$ cat config.mk
export PLATFORM = ihp-sg13g2
export DESIGN_NAME = apb_slave_ctrl
export DESIGN_NICKNAME = d
export VERILOG_FILES = /design/src/rtl/apb_pkg.sv /design/src/rtl/apb_wait_counter.sv /design/src/rtl/apb_slave_ctrl.sv
export SDC_FILE = /design/constraint.sdc
export NUM_CORES = 1
export LEC_CHECK = 0
export ABC_CLOCK_PERIOD_IN_PS = 1260
export BUFFER_PORTS_ARGS = -buffer_cell sg13g2_buf_2
export CORE_UTILIZATION = 40
export DETAILED_ROUTE_END_ITERATION = 8
export PLACE_DENSITY_LB_ADDON = 0.1
export SYNTH_ARGS = -nofsm -noshare
export SYNTH_HDL_FRONTEND = slang
export SYNTH_HIERARCHICAL = 1
export SYNTH_SLANG_ARGS = --single-unit
$ cat constraint.sdc
create_clock -name clk -period 1.26 [get_ports clk]
set_input_delay 0.126 -clock clk [delete_from_list [all_inputs] [get_ports clk]]
set_output_delay 0.126 -clock clk [all_outputs]
set_load 0.02 [all_outputs]
$ cat src/rtl/apb_pkg.sv
// Shared types and constants for the APB slave controller and its wait-state counter.
package apb_pkg;

  typedef enum logic {
    ST_IDLE,
    ST_ACCESS
  } state_t;

  localparam int DEF_ADDR_W = 12;
  localparam int DEF_DATA_W = 32;
  localparam int WAIT_MAX   = 15;
  localparam int CNT_W      = $clog2(WAIT_MAX + 1);

endpackage

$ cat src/rtl/apb_wait_counter.sv
// Wait-state countdown: loaded at APB setup, decremented once per ACCESS cycle.
module apb_wait_counter
  import apb_pkg::*;
(
  input  logic             clk,
  input  logic             rst,
  input  logic             load,
  input  logic [CNT_W-1:0] load_val,
  input  logic             dec,
  output logic             zero
);

  logic [CNT_W-1:0] cnt_reg;

  always_ff @(posedge clk) begin
    if (rst) begin
      cnt_reg <= '0;
    end else if (load) begin
      cnt_reg <= load_val;
    end else if (dec && (cnt_reg != '0)) begin
      cnt_reg <= cnt_reg - 1'b1;
    end
  end

  assign zero = (cnt_reg == '0);

endmodule

$ cat src/rtl/apb_slave_ctrl.sv
// APB slave front end: captures each transfer, inserts wait states, decodes errors
// and turns the access phase into single-cycle register-file strobes.
module apb_slave_ctrl
  import apb_pkg::*;
#(
  parameter int ADDR_W      = DEF_ADDR_W,
  parameter int DATA_W      = DEF_DATA_W,
  parameter int WAIT_CYCLES = 0,
  parameter int ADDR_LIMIT  = 'h040
) (
  input  logic                clk,
  input  logic                rst,
  input  logic                psel,
  input  logic                penable,
  input  logic                pwrite,
  input  logic [ADDR_W-1:0]   paddr,
  input  logic [DATA_W-1:0]   pwdata,
  input  logic [DATA_W/8-1:0] pstrb,
  output logic [DATA_W-1:0]   prdata,
  output logic                pready,
  output logic                pslverr,
  output logic                wr_en,
  output logic                rd_en,
  output logic [ADDR_W-1:0]   reg_addr,
  output logic [DATA_W-1:0]   reg_wdata,
  output logic [DATA_W/8-1:0] reg_be,
  input  logic [DATA_W-1:0]   reg_rdata
);

  localparam logic [ADDR_W:0]   LIMIT      = (ADDR_W + 1)'(ADDR_LIMIT);
  localparam logic [ADDR_W-1:0] ALIGN_MASK = ADDR_W'(DATA_W / 8 - 1);
  localparam logic [CNT_W-1:0]  WAIT_LOAD  = CNT_W'(WAIT_CYCLES);

  state_t              state_reg, state_next;
  logic [ADDR_W-1:0]   addr_reg;
  logic [DATA_W-1:0]   wdata_reg;
  logic [DATA_W/8-1:0] be_reg;
  logic                write_reg;
  logic                err_reg;

  logic capture;
  logic cnt_load;
  logic cnt_dec;
  logic cnt_zero;
  logic addr_err;

  // Out-of-range or not aligned to the bus width.
  assign addr_err = ({1'b0, paddr} >= LIMIT) || ((paddr & ALIGN_MASK) != '0);

  apb_wait_counter u_wait (
    .clk      (clk),
    .rst      (rst),
    .load     (cnt_load),
    .load_val (WAIT_LOAD),
    .dec      (cnt_dec),
    .zero     (cnt_zero)
  );

  always_ff @(posedge clk) begin
    if (rst) begin
      state_reg <= ST_IDLE;
      addr_reg  <= '0;
      wdata_reg <= '0;
      be_reg    <= '0;
      write_reg <= 1'b0;
      err_reg   <= 1'b0;
    end else begin
      state_reg <= state_next;
      if (capture) begin
        addr_reg  <= paddr;
        wdata_reg <= pwdata;
        be_reg    <= pstrb;
        write_reg <= pwrite;
        err_reg   <= addr_err;
      end
    end
  end

  always_comb begin
    state_next = state_reg;
    capture    = 1'b0;
    cnt_load   = 1'b0;
    cnt_dec    = 1'b0;
    pready     = 1'b0;
    pslverr    = 1'b0;
    wr_en      = 1'b0;
    rd_en      = 1'b0;
    case (state_reg)
      ST_IDLE: begin
        if (psel && !penable) begin
          capture    = 1'b1;
          cnt_load   = 1'b1;
          state_next = ST_ACCESS;
        end else if (psel && penable) begin
          // Access phase with no setup seen: answer with an error, stay idle.
          pready  = 1'b1;
          pslverr = 1'b1;
        end
      end
      ST_ACCESS: begin
        if (!psel) begin
          state_next = ST_IDLE;
        end else if (!cnt_zero) begin
          cnt_dec = 1'b1;
        end else if (penable) begin
          pready     = 1'b1;
          state_next = ST_IDLE;
          if (err_reg) begin
            pslverr = 1'b1;
          end else begin
            wr_en = write_reg;
            rd_en = !write_reg;
          end
        end
      end
      default: state_next = ST_IDLE;
    endcase
  end

  // Register-file bus is quiet outside of a transfer.
  assign reg_addr  = (state_reg == ST_ACCESS) ? addr_reg  : '0;
  assign reg_wdata = (state_reg == ST_ACCESS) ? wdata_reg : '0;
  assign reg_be    = (state_reg == ST_ACCESS) ? be_reg    : '0;
  assign prdata    = rd_en ? reg_rdata : '0;

endmodule

==> metrics.cfg, run 1 <==
[setup_path]
crit_start=u_wait/cnt_reg[0]$_SDFFE_PP0P_
endpoint=prdata[10]
cp_cell_sequence=nor4_2, nand4_1, nor3_2, buf_2, buf_8, and2_1, buf_8
crit_arrival_ns=1.37
crit_family=simple AND/OR/NAND/NOR gates
crit_path_end_kind=output port
cp_num_cells=7
crit_slowest_cell=dfrbpq_1
startpoint_type=flip-flop
cp.buffers_inverters=3
timing.rr.end=u_wait/cnt_reg[0]$_SDFFE_PP0P_
critPathMaxFanout=8
rr_startpoint=u_wait/cnt_reg[2]$_SDFFE_PP0P_
crit_required_ns=1.13
max_stage_delay_ns=0.19
crit_type=reg -> out
path_common_cell=buf_8
rrSetupSlack_ns=0.10
reg2reg_depth=8

[floorplan]
core_area_um2=13300
row_count=30
die_width_um=153
nWellTaps=0
die_area_um2=23400
pin_count=169
start_util_pct=41.7
fp.dieH_um=153

[global_route]
grt-ovfl-total=0
antenna_found_initial=0
grt_pass1_wl_mm=23.8
grt_pass1_vias=3539
grt_max_degree=9
grt_util_all_layers_pct=8.84

[cts]
cts-root-buf=buf_4
cts_buffer_depth=2
cts_max_level=3
path_clk_slew_ns=0.05
numClockSinks=55
cts_tree=done
cts_made_buffers=9
clock_latency_ns=0.24

[placement]
gp_congestion=0.622
post-dp-hpwl_mm=12.2
dp_slack_ns=-0.00566
io_buffers=168

[yosys]
synth.avg_cell_area_um2=15.1
ys_warn_count=4
synth_compound_area_share_pct=17.7
synth-simple-area-share_pct=26.7
synth_xor_area_share_pct=0
synth_comb_area_leader=simple AND/OR/NAND/NOR gates
muxShareOfSynthArea_pct=0
ys_ff_latch=55
synth_area_um2=5560
ys_types=25
syn_inst=369
yosysSeqAreaShare_pct=48.5

[finish]
antenna_cells=0
final_cell_mix=buf_2, and2_1, buf_1
final_core_util_pct=62.8
layout_commonest_cell=buf_2
nets=728
syn2layout_area_growth_pct=50.6
drive_gt1_share_pct=33.6
largest_register_ff_count=32

[pwr]
p_leak_uw=0.363
power_density_nw_per_um2=423
ir_drop_uv=5390

[sta]
hold_viol=0
timing.final.crit_share_pct=118
drv_fanout=0
tightest_slew_ns=0.247
period_needed_ns=1.49
setup_viol=33
relSlewSlack_pct=90.2
fin_ws_ns=-0.233
skew_ns=0.00493
hold-worst-slack_ns=0.0502
fmax_mhz=670
drv_slew=0
rsz0062_at_grt=yes

[drt]
routedWlPerCell_um=24.7
drtAntennaViolNets=0
drt_wl_total_mm=15.9
wl_metal4_um=182
wl_metal3_mm=7.46
drc=0
viasPerCell=5.21
first_pass_iters=4
wl_metal2_mm=8.22
num_vias=3344
drt_iter0_markers=210

[min_path]
hold_class=in -> reg

[run_status]
status=complete, but fails checks
violations=negative setup slack

[flow_run]
max_cap_violations=0

[worst min-delay path by stage]
stage / slack, ns / cells after the start / end / start
final: 0.05 / 2 / state_reg$_SDFF_PP0_ / rst
after global routing: 0.04 / 3 / wdata_reg[17]$_SDFFE_PP0P_ / pwdata[17]
after CTS: 0.05 / 3 / wdata_reg[18]$_SDFFE_PP0P_ / pwdata[18]
after detailed placement: 0.30 / 2 / state_reg$_SDFF_PP0_ / rst
after global placement: 0.29 / 2 / wdata_reg[18]$_SDFFE_PP0P_ / wdata_reg[18]$_SDFFE_PP0P_
after floorplan: 0.18 / 1 / u_wait/cnt_reg[0]$_SDFFE_PP0P_ / rst
[area by class of cell]
| cell class | count | area, um^2 |
|---|---|---|
| repair buffers | 245 | 2570 |
| fillers | 745 | 4970 |
| multi-input cells | 266 | 2490 |
| flip-flops and latches | 55 | 2700 |
| tie cells | 59 | 428 |
| clock buffers | 9 | 131 |
| inverters | 7 | 39.9 |
| clock inverters | 1 | 5.44 |
[power breakdown]
group | internal (uW) | total (uW) | switching, uW
Clock | 267 | 647 | 380
Sequential | 2450 | 2480 | 27.6
Combinational | 195 | 419 | 224
Total | 2910 | 3540 | 632
[what timing repair did]
action	4_1_cts	5_1_grt
setup buffers	11	6
pin swaps	24	7
cloned	0	0
setup endpoints to repair	51	60
resized for setup	35	27
hold buffers	0	0
[cells by family (layout without fill, tap and decap cells)]
kind of cell           Yosys count  in the layout
AND/OR/NAND/NOR                159            159
AO/OA/AOI/OAI                  107            107
other                            3             59
buffers and inverters           45            262
flip-flops                      55             55
[synth_stat cells]
| cell | n | area, um^2 |
|---|---|---|
| and2_1 | 81 | 735 |
| dfrbpq_1 | 55 | 2690 |
| a21oi_1 | 54 | 490 |
| o21ai_1 | 51 | 463 |
| nand3_1 | 49 | 445 |
| buf_1 | 34 | 247 |
| inv_1 | 7 | 38.1 |
| nor2b_1 | 6 | 54.4 |
| buf_8 | 4 | 94.3 |
| nand2b_1 | 4 | 36.3 |
| nor4_1 | 4 | 43.5 |
| nor3_1 | 3 | 27.2 |
| a221oi_1 | 2 | 29.0 |
| nand2_1 | 2 | 14.5 |
| nor2_1 | 2 | 14.5 |
| tiehi | 2 | 14.5 |
| and4_1 | 1 | 14.5 |
| nand2b_2 | 1 | 14.5 |
| nand3b_1 | 1 | 12.7 |
| nand4_1 | 1 | 10.9 |
| nor3_2 | 1 | 16.3 |
| nor4_2 | 1 | 21.8 |
| or2_1 | 1 | 9.07 |
| or3_1 | 1 | 12.7 |
| tielo | 1 | 7.26 |
[stage by stage]
step / area (um^2) / total power (uW) / cells / setup TNS [ns]
3_5_place_dp: 7650 / 2880 / 621 / -0.0232
5_1_grt: 8370 / 3680 / 642 / -11.08
2_1_floorplan: 5970 / 2700 / 425 / 0
3_3_place_gp: 7650 / 2880 / 621 / 0
6_report: 8370 / 3540 / 642 / -6.22
4_1_cts: 8220 / 3530 / 640 / -5.77
[routing by layer]
layer   GRT usage [%]  share of wire, %  vias up
Metal5              0                 0        -
Metal4              0               1.1        0
Metal3           14.7                47       39
Metal2           21.4                52     1519
Metal1              -                 -     1786
Power figures use the tool's default switching activity.
==> run 2, diff against run 1 <==
--- a/config.mk
+++ b/config.mk
@@ -5,7 +5,7 @@
 export SDC_FILE = /design/constraint.sdc
 export NUM_CORES = 1
 export LEC_CHECK = 0
-export ABC_CLOCK_PERIOD_IN_PS = 1260
+export ABC_CLOCK_PERIOD_IN_PS = 1600
 export BUFFER_PORTS_ARGS = -buffer_cell sg13g2_buf_2
 export CORE_UTILIZATION = 40
 export DETAILED_ROUTE_END_ITERATION = 8
==> constraint.sdc (replaced) <==
create_clock -name clk -period 1.6 [get_ports clk]
set_input_delay 0.16 -clock clk [delete_from_list [all_inputs] [get_ports clk]]
set_output_delay 0.16 -clock clk [all_outputs]
set_load 0.02 [all_outputs]
==> metrics.cfg, run 2 (same netlist as run 1, synthesis figures left out) <==
[sta]
hold-worst-slack_ns=0.0837
hold_viol=0
fmax_mhz=678
relSlewSlack_pct=90.0
period_needed_ns=1.48
drv_slew=0
skew_ns=0.00260
drv_fanout=0
tightest_slew_ns=0.251
setup_viol=0
timing.final.crit_share_pct=92.2

[pwr]
internal-power_uw=2270
p_sw_share_pct=17.1
switching_power_uw=468
p_leak_uw=0.378
sequentialPowerShare_pct=71.4
ir_drop_uv=4860
p_comb_share_pct=10.6
power_density_nw_per_um2=353
report.power.total_uw=2740
clkPwrFrac_pct=18.0

[finish]
nFillCells=790
antenna_cells=0
multi_input_comb_area_um2=2460
final_core_util_pct=58.1
layout_commonest_cell=buf_2
syn2layout_area_growth_pct=39.4
largest_register_ff_count=32
seq_area_um2=2700
nets=709
final_cell_mix=buf_2, and2_1, tiehi
drive_gt1_share_pct=31.1
finalInstanceArea_um2=7750

[drt]
first_pass_iters=4
wl_metal3_mm=7.04
wl_metal2_mm=7.10
drt_wl_total_mm=14.3
viasPerCell=5.07
drt_iter0_markers=122
drc=0
routedWlPerCell_um=23.0
drtAntennaViolNets=0
wl_metal4_um=186
num_vias=3157

[cts]
cts_tree=done
numClockSinks=55
cts_buffer_depth=2
cts_max_level=3
cts_made_buffers=9
clock_latency_ns=0.23
path_clk_slew_ns=0.05
postCtsHoldBufs=0
cts-root-buf=buf_4

[flow_run]
max_cap_violations=0

[floorplan]
die_width_um=153
row_count=30
fp.dieH_um=153
die_area_um2=23400
pin_count=169
core_area_um2=13300
start_util_pct=41.7
nWellTaps=0

[placement]
io_buffers=168
gp_congestion=0.625
placed_cell_area_um2=7570
post-dp-hpwl_mm=12.2

[setup_path]
crit_path_end_kind=output port
startpoint_type=flip-flop
crit_required_ns=1.44
crit_arrival_ns=1.32
critPathMaxFanout=8
crit_type=reg -> out

[min_path]
hold_class=in -> reg

[global_route]
antenna_found_initial=0
grt_util_all_layers_pct=8.22
grt_pass1_vias=3378
grt-ovfl-total=0
grt_max_degree=9
grt_pass1_wl_mm=22.0

[run_status]
status=finished clean

run 2: changes by cell type in the layout (fill, tap and decap cells not counted), moves of 2 or more:
cell and change:
buf_2 +21, buf_1 -9, buf_8 -29, buf_4 -2, and2_2 -10, and2_1 +10
run 2: worst max-delay path, cell delays in order, from the launching register on:
cell      delay [ns]
dfrbpq_2        0.21
nor4_2          0.15
nand4_1         0.19
nor3_2          0.12
buf_8           0.11
buf_4           0.10
and2_1          0.10
buf_2           0.11
run 2: metrics by stage:
step / cells / setup slack, ns / TNS (ns)
CTS: 622 / 0.00809 / 0
global route: 623 / -0.00169 / -0.00169
floorplan: 425 / 0.304 / 0
detailed placement: 611 / 0.230 / 0
finish: 623 / 0.124 / 0
global placement: 611 / 0.271 / 0
run 2: power by group through the flow:
stage               sequential, uW  clock [uW]  combinational [uW]
global route                  1960         572                 324
finish                        1950         493                 289
detailed placement            1980           0                 285
floorplan                     1970           0                 157
CTS                           1950         516                 287
global placement              1980           0                 281
run 2: final cells by class:
cell class / count / share of cell area, %
repair buffers: 226 / 25.6
tie cells: 59 / 5.52
flip-flops and latches: 55 / 34.8
clock inverters: 1 / 0.0702
multi-input cells: 266 / 31.8
clock buffers: 9 / 1.69
inverters: 7 / 0.492
run 2: layer usage:
metal	vias to the layer above	global-route usage, %	part of all wire [%]
Metal1	1753	-	-
Metal2	1372	19.3	50
Metal3	32	14.2	49
Metal4	0	0	1.3
Metal5	-	0	0
run 2: repair_timing:
item                                    in CTS  in global routing
resized for setup                            0                  8
endpoints found under the setup margin      15                 31
cloned                                       0                  0
setup buffers                                1                  1
pin swaps                                    2                  3
run 2: worst paths after layout:
kind	start	to	slack (ns)	cells after the start
max	u_wait/cnt_reg[0]$_SDFFE_PP0P_	prdata[24]	0.12	7
min	rst	wdata_reg[17]$_SDFFE_PP0P_	0.08	2
max reg2reg	state_reg$_SDFF_PP0_	u_wait/cnt_reg[2]$_SDFFE_PP0P_	0.41	6
min reg2reg	wdata_reg[22]$_SDFFE_PP0P_	wdata_reg[22]$_SDFFE_PP0P_	0.31	2
